$ cat src/rtl/fan_pkg.sv
// Shared definitions for the fan control path: duty width, PWM resolution,
// the preset speed levels used by the speed-select stage, and a clamp helper.
package fan_pkg;

  localparam int DUTY_W    = 7;
  localparam int PWM_STEPS = 100;
  localparam int DUTY_MAX  = 100;

  typedef logic [DUTY_W-1:0] duty_t;

  localparam duty_t DUTY_OFF  = 7'd0;
  localparam duty_t DUTY_LOW  = 7'd30;
  localparam duty_t DUTY_MID  = 7'd60;
  localparam duty_t DUTY_HIGH = 7'd90;

  localparam duty_t DUTY_MAX_D  = duty_t'(DUTY_MAX);
  localparam duty_t PWM_LAST_D  = duty_t'(PWM_STEPS - 1);

  // What the ramp logic does with the applied duty at a period boundary.
  typedef enum logic [2:0] {
    ACT_IDLE,     // not a boundary cycle, nothing happens
    ACT_STOP,     // command is zero: drop to off immediately
    ACT_SETTLED,  // applied duty already equals the command
    ACT_COUNT,    // still waiting out the periods before the next 1% step
    ACT_STEP      // move the applied duty one percent toward the command
  } ramp_act_e;

  // A 7-bit command can encode up to 127; anything above full scale means full.
  function automatic duty_t clamp_duty(input duty_t d);
    return (d > DUTY_MAX_D) ? DUTY_MAX_D : d;
  endfunction

endpackage

$ cat src/rtl/fan_tick_gen.sv
// Free-running prescaler: o_step_tick is high for one clock every DIV clocks,
// on the cycle the counter sits at DIV-1 (the counter wraps on that same cycle).
module fan_tick_gen #(
  parameter int DIV = 100
) (
  input  logic clk,
  input  logic i_reset_p,
  output logic o_step_tick
);

  localparam int CW = (DIV > 1) ? $clog2(DIV) : 1;
  localparam logic [CW-1:0] LAST = CW'(DIV - 1);

  logic [CW-1:0] r_presc;

  assign o_step_tick = (r_presc == LAST);

  // Count 0..DIV-1 and wrap on the tick cycle.
  always_ff @(posedge clk) begin
    if (i_reset_p) begin
      r_presc <= '0;
    end else if (o_step_tick) begin
      r_presc <= '0;
    end else begin
      r_presc <= r_presc + CW'(1);
    end
  end

endmodule

$ cat src/rtl/fan_pwm_ramp.sv
// Fan motor PWM with soft ramping. The command is sampled only at the PWM
// period boundary; the applied duty walks toward it by 1% every RAMP_PERIODS
// periods, except that a zero command stops the fan at once. Because the
// applied duty only moves at the boundary, every period has a single width.
// RAMP_PERIODS must be at least 1.
module fan_pwm_ramp
  import fan_pkg::*;
#(
  parameter int STEP_DIV     = 100,
  parameter int RAMP_PERIODS = 4
) (
  input  logic              clk,
  input  logic              reset_p,
  input  logic [DUTY_W-1:0] duty,
  output logic              pwm,
  output logic [DUTY_W-1:0] duty_now,
  output logic              period_tick,
  output logic              ramping
);

  localparam int RCW = (RAMP_PERIODS > 1) ? $clog2(RAMP_PERIODS) : 1;
  localparam logic [RCW-1:0] RC_LAST = RCW'(RAMP_PERIODS - 1);

  logic           w_step_tick;
  logic           w_boundary;
  duty_t          w_cmd;
  ramp_act_e      w_ramp_act;
  duty_t          w_duty_next;
  logic [RCW-1:0] w_ramp_cnt_next;

  duty_t          r_pwm_cnt;
  duty_t          r_target;
  duty_t          r_duty_now;
  logic [RCW-1:0] r_ramp_cnt;
  logic           r_pwm;
  logic           r_period_tick;
  logic           r_ramping;

  fan_tick_gen #(
    .DIV (STEP_DIV)
  ) u_tick_gen (
    .clk         (clk),
    .i_reset_p   (reset_p),
    .o_step_tick (w_step_tick)
  );

  // The last step of the last PWM slot is the period boundary.
  assign w_boundary = w_step_tick && (r_pwm_cnt == PWM_LAST_D);
  assign w_cmd      = clamp_duty(duty);

  // PWM slot counter, 0..99, advanced once per prescaler tick.
  always_ff @(posedge clk) begin
    if (reset_p) begin
      r_pwm_cnt <= '0;
    end else if (w_step_tick) begin
      if (r_pwm_cnt == PWM_LAST_D) begin
        r_pwm_cnt <= '0;
      end else begin
        r_pwm_cnt <= r_pwm_cnt + 7'd1;
      end
    end
  end

  // Decide the boundary action from the freshly clamped command, then form
  // the next applied duty and ramp period count from it.
  always_comb begin
    w_ramp_act      = ACT_IDLE;
    w_duty_next     = r_duty_now;
    w_ramp_cnt_next = r_ramp_cnt;

    if (w_boundary) begin
      if (w_cmd == DUTY_OFF) begin
        w_ramp_act = ACT_STOP;
      end else if (w_cmd == r_duty_now) begin
        w_ramp_act = ACT_SETTLED;
      end else if (r_ramp_cnt == RC_LAST) begin
        w_ramp_act = ACT_STEP;
      end else begin
        w_ramp_act = ACT_COUNT;
      end
    end

    case (w_ramp_act)
      ACT_STOP: begin
        w_duty_next     = DUTY_OFF;
        w_ramp_cnt_next = '0;
      end
      ACT_SETTLED: begin
        w_ramp_cnt_next = '0;
      end
      ACT_STEP: begin
        // The command is never equal to the applied duty here, so the step
        // cannot overshoot it, and the command is bounded to 1..100.
        w_ramp_cnt_next = '0;
        if (w_cmd > r_duty_now) begin
          w_duty_next = r_duty_now + 7'd1;
        end else begin
          w_duty_next = r_duty_now - 7'd1;
        end
      end
      ACT_COUNT: begin
        w_ramp_cnt_next = r_ramp_cnt + RCW'(1);
      end
      default: begin
      end
    endcase
  end

  // Latch the target and apply the ramp decision; the ramp counter keeps
  // running across a retarget so the cadence does not restart.
  always_ff @(posedge clk) begin
    if (reset_p) begin
      r_target      <= '0;
      r_duty_now    <= '0;
      r_ramp_cnt    <= '0;
      r_period_tick <= 1'b0;
    end else begin
      r_duty_now    <= w_duty_next;
      r_ramp_cnt    <= w_ramp_cnt_next;
      r_period_tick <= w_boundary;
      if (w_boundary) begin
        r_target <= w_cmd;
      end
    end
  end

  // Registered pin and status: compare slot against applied duty, flag any
  // remaining distance to the latched target.
  always_ff @(posedge clk) begin
    if (reset_p) begin
      r_pwm     <= 1'b0;
      r_ramping <= 1'b0;
    end else begin
      r_pwm     <= (r_pwm_cnt < r_duty_now);
      r_ramping <= (r_duty_now != r_target);
    end
  end

  assign pwm         = r_pwm;
  assign duty_now    = r_duty_now;
  assign period_tick = r_period_tick;
  assign ramping     = r_ramping;

endmodule
$ cat config.mk
export PLATFORM = asap7
export DESIGN_NAME = fan_pwm_ramp
export DESIGN_NICKNAME = d
export VERILOG_FILES = /design/src/rtl/fan_pkg.sv /design/src/rtl/fan_tick_gen.sv /design/src/rtl/fan_pwm_ramp.sv
export SDC_FILE = /design/constraint.sdc
export NUM_CORES = 1
export LEC_CHECK = 0
export BUFFER_PORTS_ARGS = -buffer_cell BUFx2_ASAP7_75t_R
export CAP_MARGIN = 10
export CORE_MARGIN = 1.5
export CORE_UTILIZATION = 54
export CORNER = TC
export DETAILED_ROUTE_END_ITERATION = 7
export HOLD_SLACK_MARGIN = 6.0
export PLACE_DENSITY_LB_ADDON = 0.1
export SYNTH_ARGS = -nofsm -noshare
export SYNTH_HDL_FRONTEND = slang
export SYNTH_SLANG_ARGS = --single-unit
$ cat constraint.sdc
# times in ps, capacitances in fF
create_clock -name clk -period 370 [get_ports clk]
set_input_delay 74 -clock clk [delete_from_list [all_inputs] [get_ports clk]]
set_output_delay 74 -clock clk [all_outputs]
set_load 1 [all_outputs]
$ cat asap7_excerpts/config.mk
# Excerpt of asap7/config.mk
# A value set with ?= is a default, which the design's own settings replace.
export DONT_USE_CELLS          = *x1p*_ASAP7* *xp*_ASAP7*
export DONT_USE_CELLS          += SDF* ICG*
export PLACE_DENSITY ?= 0.60
export MIN_ROUTING_LAYER       ?= M2
export MIN_CLK_ROUTING_LAYER   ?= M4
export MAX_ROUTING_LAYER       ?= M7
$ cat asap7_excerpts/tech.lef
# Excerpt of asap7/lef/asap7_tech_1x_201209.lef
LAYER M1
  TYPE ROUTING ;
  DIRECTION VERTICAL ;
  PITCH 0.036 ;
  WIDTH 0.018 ;
END M1
LAYER M2
  TYPE ROUTING ;
  DIRECTION HORIZONTAL ;
  WIDTH 0.018 ;
  PITCH 0.045 0.036 ;
END M2
LAYER M3
  TYPE ROUTING ;
  DIRECTION VERTICAL ;
  PITCH 0.036 ;
  WIDTH 0.018 ;
END M3
LAYER M4
  TYPE ROUTING ;
  DIRECTION HORIZONTAL ;
  PITCH 0.048 ;
  WIDTH 0.024 ;
END M4
LAYER M5
  TYPE ROUTING ;
  DIRECTION VERTICAL ;
  PITCH 0.048 ;
  WIDTH 0.024 ;
END M5
LAYER M6
  TYPE ROUTING ;
  DIRECTION HORIZONTAL ;
  PITCH 0.064 ;
  WIDTH 0.032 ;
END M6
LAYER M7
  TYPE ROUTING ;
  DIRECTION VERTICAL ;
  PITCH 0.064 ;
  WIDTH 0.032 ;
  TYPE ROUTING ;
  DIRECTION VERTICAL ;
END M7
# Excerpt of asap7/lef/asap7sc7p5t_28_R_1x_220121a.lef
SITE asap7sc7p5t
  CLASS CORE ;
  SIZE 0.054 BY 0.270 ;
END asap7sc7p5t
$ cat asap7_excerpts/setRC.tcl
# Excerpt of asap7/setRC.tcl
# Resistance in kohm and capacitance in fF, per um of wire. Final timing uses extracted values instead.
set_layer_rc -layer M2 -resistance 4.62311E-02 -capacitance 1.84542E-01
set_layer_rc -layer M3 -resistance 3.63251E-02 -capacitance 1.53955E-01
set_layer_rc -layer M4 -resistance 2.03083E-02 -capacitance 1.89434E-01
set_layer_rc -layer M5 -resistance 1.93005E-02 -capacitance 1.71593E-01
set_layer_rc -layer M6 -resistance 1.18619E-02 -capacitance 1.76146E-01
set_layer_rc -layer M7 -resistance 1.25311E-02 -capacitance 1.47030E-01
set_wire_rc -signal -resistance 3.23151E-02 -capacitance 1.73323E-01
set_wire_rc -clock -resistance 5.13971E-02 -capacitance 1.44549E-01
$ cat asap7_excerpts/cells.lib
/* Excerpt of the cell library that the flow read, with its values unchanged. Cells: for some kinds
   of gate, the type with the most total area after synthesis. Some cells of the worst setup path
   after synthesis are included. Some of that path's arcs have their delay table, in full. Further
   tables are examples, with their first few index points only. All files have the units and
   conditions of the first. Other cells, attributes and tables are omitted. */
/* asap7/lib/NLDM/asap7sc7p5t_INVBUF_RVT_TT_nldm_220122.lib.gz */
library (asap7sc7p5t_INVBUF_RVT_TT_nldm_211120) {
  delay_model : table_lookup;
  capacitive_load_unit (1,ff);
  leakage_power_unit : "1pW";
  time_unit : "1ps";
  voltage_unit : "1V";
  input_threshold_pct_fall : 50;
  input_threshold_pct_rise : 50;
  nom_temperature : 25;
  nom_voltage : 0.7;
  output_threshold_pct_fall : 50;
  output_threshold_pct_rise : 50;
  slew_lower_threshold_pct_fall : 10;
  slew_lower_threshold_pct_rise : 10;
  slew_upper_threshold_pct_fall : 90;
  slew_upper_threshold_pct_rise : 90;
  operating_conditions (PVT_0P7V_25C) {
    process : 1;
    temperature : 25;
    voltage : 0.7;
  }
  lu_table_template (delay_template_7x7_x1) {
    variable_1 : input_net_transition;
    variable_2 : total_output_net_capacitance;
  }
  cell (BUFx2_ASAP7_75t_R) {
    area : 0.0729;
    pin (Y) {
      direction : output;
      function : "A";
      timing () {
        related_pin : "A";
        timing_sense : positive_unate;
        timing_type : combinational;
        cell_fall (delay_template_7x7_x1) {
          index_1 ("5, 10, 20, 40, 80, 160, 320");
          index_2 ("1.44, 2.88, 5.76, 11.52, 23.04, 46.08, 92.16");
          values ( \
            "18.469, 21.5177, 26.7805, 36.4587, 55.2937, 92.8053, 167.651", \
            "20.1543, 23.2247, 28.4881, 38.1668, 57.0363, 94.5265, 169.396", \
            "23.8343, 26.8191, 32.0155, 41.7962, 60.6564, 98.2173, 173.081", \
            "30.2713, 33.4216, 38.7057, 48.4234, 67.1997, 104.667, 179.54", \
            "39.1506, 42.5447, 48.1008, 57.9234, 76.8625, 114.324, 189.127", \
            "51.4428, 55.2048, 61.1634, 71.2342, 90.1515, 127.804, 202.553", \
            "67.8243, 72.1925, 78.8022, 89.4095, 108.375, 145.638, 220.33" \
          );
        }
      }
    }
    pin (A) {
      direction : input;
      capacitance : 0.534279;
      rise_capacitance : 0.534279;
      fall_capacitance : 0.53423;
    }
  }
}
/* asap7/lib/NLDM/asap7sc7p5t_OA_RVT_TT_nldm_211120.lib.gz */
library (asap7sc7p5t_OA_RVT_TT_nldm_211120) {
  cell (OA211x2_ASAP7_75t_R) {
    area : 0.11664;
    leakage_power () {
      value : 158.446;
    }
    pin (Y) {
      direction : output;
      function : "(A1 * B * C) + (A2 * B * C)";
    }
    pin (A1) {
      direction : input;
      capacitance : 0.488092;
      rise_capacitance : 0.483123;
      fall_capacitance : 0.488092;
    }
    pin (A2) {
      direction : input;
      capacitance : 0.516908;
      rise_capacitance : 0.516651;
      fall_capacitance : 0.516908;
    }
    pin (B) {
      direction : input;
      capacitance : 0.393812;
      rise_capacitance : 0.393812;
      fall_capacitance : 0.387549;
    }
    pin (C) {
      direction : input;
      capacitance : 0.404454;
      rise_capacitance : 0.404454;
      fall_capacitance : 0.395856;
    }
  }
}
/* asap7/lib/NLDM/asap7sc7p5t_SEQ_RVT_TT_nldm_220123.lib */
library (asap7sc7p5t_SEQ_RVT_TT_nldm_220123) {
  power_lut_template (passive_power_template_7x1) {
    variable_1 : input_transition_time;
  }
  cell (DFFHQNx1_ASAP7_75t_R) {
    area : 0.2916;
    leakage_power () {
      value : 229.737;
    }
    pin (QN) {
      direction : output;
      function : "IQN";
    }
    pin (CLK) {
      direction : input;
      capacitance : 0.474736;
      rise_capacitance : 0.474467;
      fall_capacitance : 0.474736;
      internal_power () {
        when : "(!D * !QN)";
        fall_power (passive_power_template_7x1) {
          index_1 ("5, 10");
          values ( \
            "0.573837, 0.570405" \
          );
        }
      }
    }
    pin (D) {
      direction : input;
      capacitance : 0.558822;
      rise_capacitance : 0.558822;
      fall_capacitance : 0.555706;
    }
    ff (IQN,IQNN) {
      clocked_on : "CLK";
      next_state : "!D";
    }
  }
}
/* asap7/lib/NLDM/asap7sc7p5t_SIMPLE_RVT_TT_nldm_211120.lib.gz */
library (asap7sc7p5t_SIMPLE_RVT_TT_nldm_211120) {
  lu_table_template (delay_template_7x7_x1) {
    variable_1 : input_net_transition;
    variable_2 : total_output_net_capacitance;
  }
  cell (AND2x2_ASAP7_75t_R) {
    area : 0.08748;
    leakage_power () {
      value : 149.786;
    }
    pin (Y) {
      direction : output;
      function : "(A * B)";
    }
    pin (A) {
      direction : input;
      capacitance : 0.483326;
      rise_capacitance : 0.483326;
      fall_capacitance : 0.470103;
    }
    pin (B) {
      direction : input;
      capacitance : 0.526322;
      rise_capacitance : 0.526025;
      fall_capacitance : 0.526322;
    }
  }
  cell (AND4x1_ASAP7_75t_R) {
    area : 0.10206;
    pin (Y) {
      direction : output;
      function : "(A * B * C * D)";
      timing () {
        related_pin : "C";
        timing_sense : positive_unate;
        timing_type : combinational;
        cell_fall (delay_template_7x7_x1) {
          index_1 ("5, 10, 20, 40, 80, 160, 320");
          index_2 ("0.72, 1.44, 2.88, 5.76, 11.52, 23.04, 46.08");
          values ( \
            "15.4889, 18.1904, 23.1494, 32.6273, 51.3427, 88.7078, 163.328", \
            "17.2999, 20.0304, 24.949, 34.4125, 53.1423, 90.5027, 165.12", \
            "20.7976, 23.5052, 28.4402, 37.9153, 56.6586, 94.0256, 168.648", \
            "26.3969, 29.1958, 34.2099, 43.7206, 62.4845, 99.8579, 174.484", \
            "33.9494, 36.8905, 42.0446, 51.5928, 70.4404, 107.837, 182.466", \
            "43.8102, 47.0604, 52.4194, 62.1457, 80.9593, 118.422, 193.137", \
            "56.9642, 60.6823, 66.5318, 76.4579, 95.2125, 132.589, 207.328" \
          );
        }
      }
    }
    pin (A) {
      direction : input;
      capacitance : 0.59462;
      rise_capacitance : 0.593463;
      fall_capacitance : 0.59462;
    }
    pin (B) {
      direction : input;
      capacitance : 0.552521;
      rise_capacitance : 0.552521;
      fall_capacitance : 0.541169;
    }
    pin (C) {
      direction : input;
      capacitance : 0.549304;
      rise_capacitance : 0.549304;
      fall_capacitance : 0.53609;
    }
    pin (D) {
      direction : input;
      capacitance : 0.567779;
      rise_capacitance : 0.567779;
      fall_capacitance : 0.554802;
    }
  }
  cell (XOR2x2_ASAP7_75t_R) {
    area : 0.16038;
    leakage_power () {
      value : 239.295;
    }
    pin (Y) {
      direction : output;
      function : "(A * !B) + (!A * B)";
    }
    pin (A) {
      direction : input;
      capacitance : 0.920837;
      rise_capacitance : 0.839147;
      fall_capacitance : 0.920837;
    }
    pin (B) {
      direction : input;
      capacitance : 0.972031;
      rise_capacitance : 0.972031;
      fall_capacitance : 0.964337;
    }
  }
}
# Word level (Yosys, flattened, before mapping)
# Index checks and enable logic that the tools add are counted.
# W data, S select, Z words.
# totals
regBits	33
latch_bits	0
ram_bits	0
romBits	0
input_bits	9
n_memories	0
# op_classes
n_addsub	5
n_mul	0
div	0
magnitude_cmp	3
n_eq_ne	9
n_shift	0
mux	9
n_bitwise	0
n_reduce_logical	6
# ops
op	n
$add A7 B1 Y7 const B	3
$mux W7	3
$eq A7 B7 Y1 const B	2
$pmux W7 S2	1
$mux W3	4
$eq A7 B7 Y1	1
$gt A7 B7 Y1	1
$gt A7 B7 Y1 const B	1
$logic_not A7 Y1	1
$lt A7 B7 Y1	1
$ne A7 B7 Y1	1
$sub A7 B1 Y7 const B	1
$eq A3 B2 Y1 const B	2
$pmux W2 S2	1
$reduce_bool A2 Y1	2
$eq A3 B1 Y1 const B	1
$eq A3 B3 Y1 const B	1
$reduce_or A3 Y1	1
$add A2 B1 Y2 const B	1
$eq A2 B2 Y1 const B	1
$reduce_or A2 Y1	1
$logic_and A1 B1 Y1	1

# Logic depth before layout (Yosys ltp)
# logic_depth
ltp_word	9
mapped_depth	9
depth_no_buf	8

# Modules after synthesis
# A second synthesis with hierarchy kept.
# unflattened
cells_unflattened	235
area_unflattened_um2	30.283
# by_module_without_submodules
mod	n_inst	cells_each	area_per_inst_um2
fan_pwm_ramp	1	198	25.355
fan_tick_gen	1	37	4.928

# Worst setup path after synthesis
# OpenSTA, ideal clock, no wires.
# synth_timing
kind	input-to-reg
startpoint	input port duty[4]
endpoint	register r_duty_now[3], in the netlist duty_now[3]
setup_ps	21.5
arrival_ps	351.9
slack_ps	-3.4
cell_stages	9
path_cell_list	BUFx2 > OR2x2 > OA211x2 > AND4x1 > OA211x2 > OA211x2 > AO22x1 > OR4x1 > NAND3x1
# synth_via
elab_chain_cells	8
# synth_lines
element	line	rtl
start: declaration	fan_pwm_ramp.sv:14	input logic [DUTY_W-1:0] duty,
$gt A7 B7 Y1	fan_pkg.sv:30	return (d > DUTY_MAX_D) ? DUTY_MAX_D : d;
$mux W7 *	fan_pkg.sv:30	
$eq A7 B7 Y1	fan_pwm_ramp.sv:74	end else if (w_cmd == r_duty_now) begin
$mux W3	fan_pwm_ramp.sv:74	
$mux W3	fan_pwm_ramp.sv:72	if (w_cmd == DUTY_OFF) begin
$mux W3	fan_pwm_ramp.sv:71	if (w_boundary) begin
$eq A3 B3 Y1 / $eq A3 B1 Y1 (equally long branches)	fan_pwm_ramp.sv:83	case (w_ramp_act)
$pmux W7 S2 / $reduce_bool A2 Y1 (equally long branches)	--	
end signal: assignment	fan_pwm_ramp.sv:118	r_duty_now <= w_duty_next;
end: declaration	fan_pwm_ramp.sv:33	duty_t r_duty_now;
# Mark *: on every way between the ends. The rest lies on a longest branch, timed or not.
# A chain may end at the register's enable or synchronous reset.

# Worst setup path after layout
# layout_timing
startpoint	register u_tick_gen.r_presc[6]
endpoint	register r_duty_now[5], in the netlist duty_now[5]
# layout_via
elab_chain_cells	5
# layout_lines
element	line	rtl
start: declaration	fan_tick_gen.sv:14	logic [CW-1:0] r_presc;
start signal: assignment	fan_tick_gen.sv:25	r_presc <= r_presc + CW'(1);
$eq A7 B7 Y1 *	fan_tick_gen.sv:16	assign o_step_tick = (r_presc == LAST);
$logic_and A1 B1 Y1 *	fan_pwm_ramp.sv:48	assign w_boundary = w_step_tick && (r_pwm_cnt == PWM_LAST_D);
$mux W3 *	fan_pwm_ramp.sv:71	
$eq A3 B3 Y1 / $eq A3 B1 Y1 (equally long branches)	fan_pwm_ramp.sv:83	
$pmux W7 S2 / $reduce_bool A2 Y1 (equally long branches)	--	
# Marks and branches as above.

# Cells and area after synthesis, for the excerpt's cell types
# synth_cells_by_type
lib_cell	n	total_area_um2
DFFHQNx1	33	9.623
XOR2x2	11	1.764
OA211x2	14	1.633
AND2x2	14	1.225
BUFx2	10	0.729
AND4x1	5	0.510
types not in the excerpt (31)	154	15.469
total	241	30.953

# Cell delays on the worst setup path before layout
# OpenSTA, ideal clock, no wires.
# synth_launch
kind	input-to-reg
input_arrival_ps	74.0
# synth_path_arcs
lib_cell	arc	edge_in_out	input_transition_ps	fanout	output_load_fF	arc_delay_ps
BUFx2	A -> Y	fall -> fall	0.0	7	4.94	23.6
OR2x2	B -> Y	fall -> fall	21.0	1	0.40	25.1
OA211x2	C -> Y	fall -> fall	7.8	2	1.09	36.9
AND4x1	C -> Y	fall -> fall	14.4	3	2.62	25.6
OA211x2	B -> Y	fall -> fall	20.8	3	1.99	41.9
OA211x2	A2 -> Y	fall -> fall	17.5	3	1.42	35.0
AO22x1	A2 -> Y	fall -> fall	15.5	2	1.72	31.7
OR4x1	D -> Y	fall -> fall	18.2	1	1.21	42.0
NAND3x1	B -> Y	fall -> rise	17.7	1	0.56	16.0
# synth_capture
arrival_ps	351.9
required_ps	348.5
slack_ps	-3.4

==> results.sh <==
export IMPL_drt_iter0_markers=29
export IMPL_hpwlAfterDp_um=441
export IMPL_syn_area_per_cell_um2=0.128
export IMPL_slew_violations=0
export IMPL_cpMostUsedCell="OR4x1"
export IMPL_cts_clk_slew_worst_paths_ps=34
export IMPL_grtUsageTotal_pct=6.33
export IMPL_seq_area_frac_synth_pct=31.1
export IMPL_grt_max_degree=19
export IMPL_maxSlewHeadroom_pct=68.3
export IMPL_setup_viol=0
export IMPL_cts_sinks=33
export IMPL_fin_crit_sh_pct=95.3
export IMPL_drv_cap=0
export IMPL_dr_pass1_iters=4
export IMPL_fmax_mhz=2840
export IMPL_critPathBufInv=3
export IMPL_most_common_layout_cells="DFFHQNx1, BUFx3, INVx1, BUFx2"
export IMPL_mostFrequentLayoutCell="DFFHQNx1"
export IMPL_drc=0
export IMPL_clk_path_buf_depth=2
export IMPL_synthCells=241
export IMPL_cellLeakagePower_nw=36.6
export IMPL_rsz0062_at_grt="false"
export IMPL_holdWs_ps=49.8
export IMPL_grt_pass1_wl_um=910
export IMPL_worst_slew_pin_transition_ps=102
export IMPL_synth_nets=250
export IMPL_cts_resized=0
export IMPL_nets=289
export IMPL_finalClockSkew_ps=5.11
export IMPL_synth_area_um2=31.0
export IMPL_drt_total_wl_um=566
export IMPL_die_y_um=10.6
export IMPL_crit_arrival_ps=401
export IMPL_drtAntennaViolNets=0
export IMPL_critPathSlowestCell="DFFHQNx1"
export IMPL_cts_setup_buffers=0
export IMPL_ir_worst_vdd_uv=1560
export IMPL_core_area_um2=54.7
export IMPL_fp_dieW_um=10.6
export IMPL_area_growth_pct=16.6
export IMPL_r2r_slack_ps=18
export IMPL_clock_latency_ps=53
export IMPL_overflow=0
export IMPL_htree_levels=2
export IMPL_yosysWarningCount=1
export IMPL_cp_required_ps=418
export IMPL_run_status="complete, no violations"
export IMPL_cts_tree="built"
export IMPL_via_count=2214
export IMPL_antennaDiodeCount=0
export IMPL_grt_pass1_vias=1984
export IMPL_start_util_pct=56.6
export IMPL_cts_buffers_inserted=5
export IMPL_crit_fanout=18
export IMPL_startpoint_type="flop"
export IMPL_routed_wire_length_per_instance_um=1.69
export IMPL_crit_path_max_incr_delay_ps=67
export IMPL_num_io_pins=19
export IMPL_hp_class="input port to flop"
export IMPL_final_setup_tns_ps=0
export IMPL_clockRootBuffer="BUFx2"
export IMPL_gp_congestion=0.545
export IMPL_fp_row_count=27
export IMPL_powerDensity_nw_per_um2=5510
export IMPL_cp_top_family="simple AND/OR/NAND/NOR gates"
export IMPL_drive_gt1_share_pct=45.2
export IMPL_path_class="flop to flop"
export IMPL_hold_violations=0
export IMPL_numPortBuffers=18
export IMPL_period_needed_ps=352
export IMPL_via_per_inst=6.61
export IMPL_ctsHoldBuffers=0
export IMPL_end_kind="flop"
export IMPL_ys_types=37
export IMPL_crit_chain="OR4x1, OR3x2, OR4x1, BUFx3, INVx2, AOI21x1, BUFx6f, AOI211x1, NOR3x1"
export IMPL_die_area_um2=112
export IMPL_ys_seq_elements=33
metal layers:
metal | vias up | wire (µm) | track usage [%]
M2 | 1202 | 244 | 15.0
M4 | 14 | 42 | 2.14
M5 | 0 | 15 | 1.65
M1 | 913 | - | -
M6 | 0 | 0 | 0
M7 | - | 0 | 0
M3 | 85 | 264 | 11.9
synthesized netlist by cell type:
master	n	share of area, %
OA21x2	10	3.3
AO31x2	1	0.75
AO221x1	1	0.47
OR3x2	1	0.33
AOI211x1	3	1.7
AND3x1	12	3.4
NOR2x1	11	3.1
AO22x1	3	1.3
AOI21x1	3	1.1
AOI221x1	1	0.66
NAND3x1	4	2.1
NOR3x1	4	2.1
OR4x1	8	2.6
BUFx3	5	1.4
OR2x2	6	1.7
DFFHQNx1	33	31
INVx1	24	3.4
OR3x1	13	3.7
OAI21x1	8	3.0
OR5x1	2	0.75
AOI22x1	1	0.47
XNOR2x2	4	2.1
AND2x2	14	4.0
AND4x1	5	1.6
AO32x1	1	0.38
OA22x2	1	0.47
XOR2x2	11	5.7
OA211x2	14	5.3
BUFx2	10	2.4
MAJx2	3	1.3
BUFx6f	1	0.47
XOR2x1	1	0.57
NOR2x2	1	0.47
NAND2x2	1	0.47
AO21x1	6	1.7
OA31x2	2	1.4
NAND2x1	12	3.4
layout make-up:
class                      instances  area [µm²]
sequential                        33        9.62
clock buffer                       7       0.685
tap                               54        1.57
timing repair buffer              48        4.05
inverter                          24        1.06
fill                             321        18.6
clock inverter                     1       0.102
multi-input combinational        168        19.0
power breakdown:
group,internal (mW),leakage [nW],switching [mW]
sequential,0.106,7.23,0.000545
clock,0.0316,0.912,0.0381
combinational,0.0116,28.4,0.0114
total,0.149,36.6,0.0500
worst reg2reg max path: stages, from the launching register on:
cell	delay [ps]
DFFHQNx1	67
OR4x1	42
OR3x2	45
OR4x1	46
BUFx3	38
INVx2	24
AOI21x1	23
BUFx6f	25
AOI211x1	19
NOR3x1	19
logic make-up (layout without fill, tap and decap cells):
| logic type | Yosys count | count (layout) | synth area share, % |
|---|---|---|---|
| fa+ha+maj | 3 | 3 | 1.27 |
| xor+xnor | 16 | 16 | 8.34 |
| buf+inv | 40 | 80 | 7.63 |
| simple gates | 94 | 94 | 29.7 |
| flops | 33 | 33 | 31.1 |
| compound gates | 55 | 55 | 22.0 |
registers in the layout, summed over array words and instances (netlist names):
name and cells:
pwm 1, u_tick_gen.r_presc 7, period_tick 1, r_target 7, r_pwm_cnt 7, ramping 1, r_ramp_cnt 2, duty_now 7
final timing paths:
| path | end | start | depth (start not counted) |
|---|---|---|---|
| worst min-delay path | r_ramp_cnt[1]$_SDFFE_PP0P_ | reset_p | 2 |
| worst max register to register | duty_now[5]$_SDFFE_PP0P_ | u_tick_gen.r_presc[6]$_SDFF_PP0_ | 9 |
| worst max-delay path | duty_now[5]$_SDFFE_PP0P_ | u_tick_gen.r_presc[6]$_SDFF_PP0_ | 9 |
| worst min register to register | r_target[3]$_SDFFE_PP0P_ | r_target[3]$_SDFFE_PP0P_ | 1 |
stage by stage:
stage	power (mW)	utilization [%]	setup WS, ps	instance area [µm²]	cells
after global routing	0.205	65.9	5.76	36.1	335
after CTS	0.200	65.9	5.30	36.1	335
final	0.199	65.9	17.5	36.1	335
after floorplan	0.127	-	0.323	31.0	241
after global placement	0.134	64.5	-13.2	35.3	327
after detailed placement	0.134	64.5	-16.2	35.3	327
No activity file was read; power rests on OpenSTA's default activity.
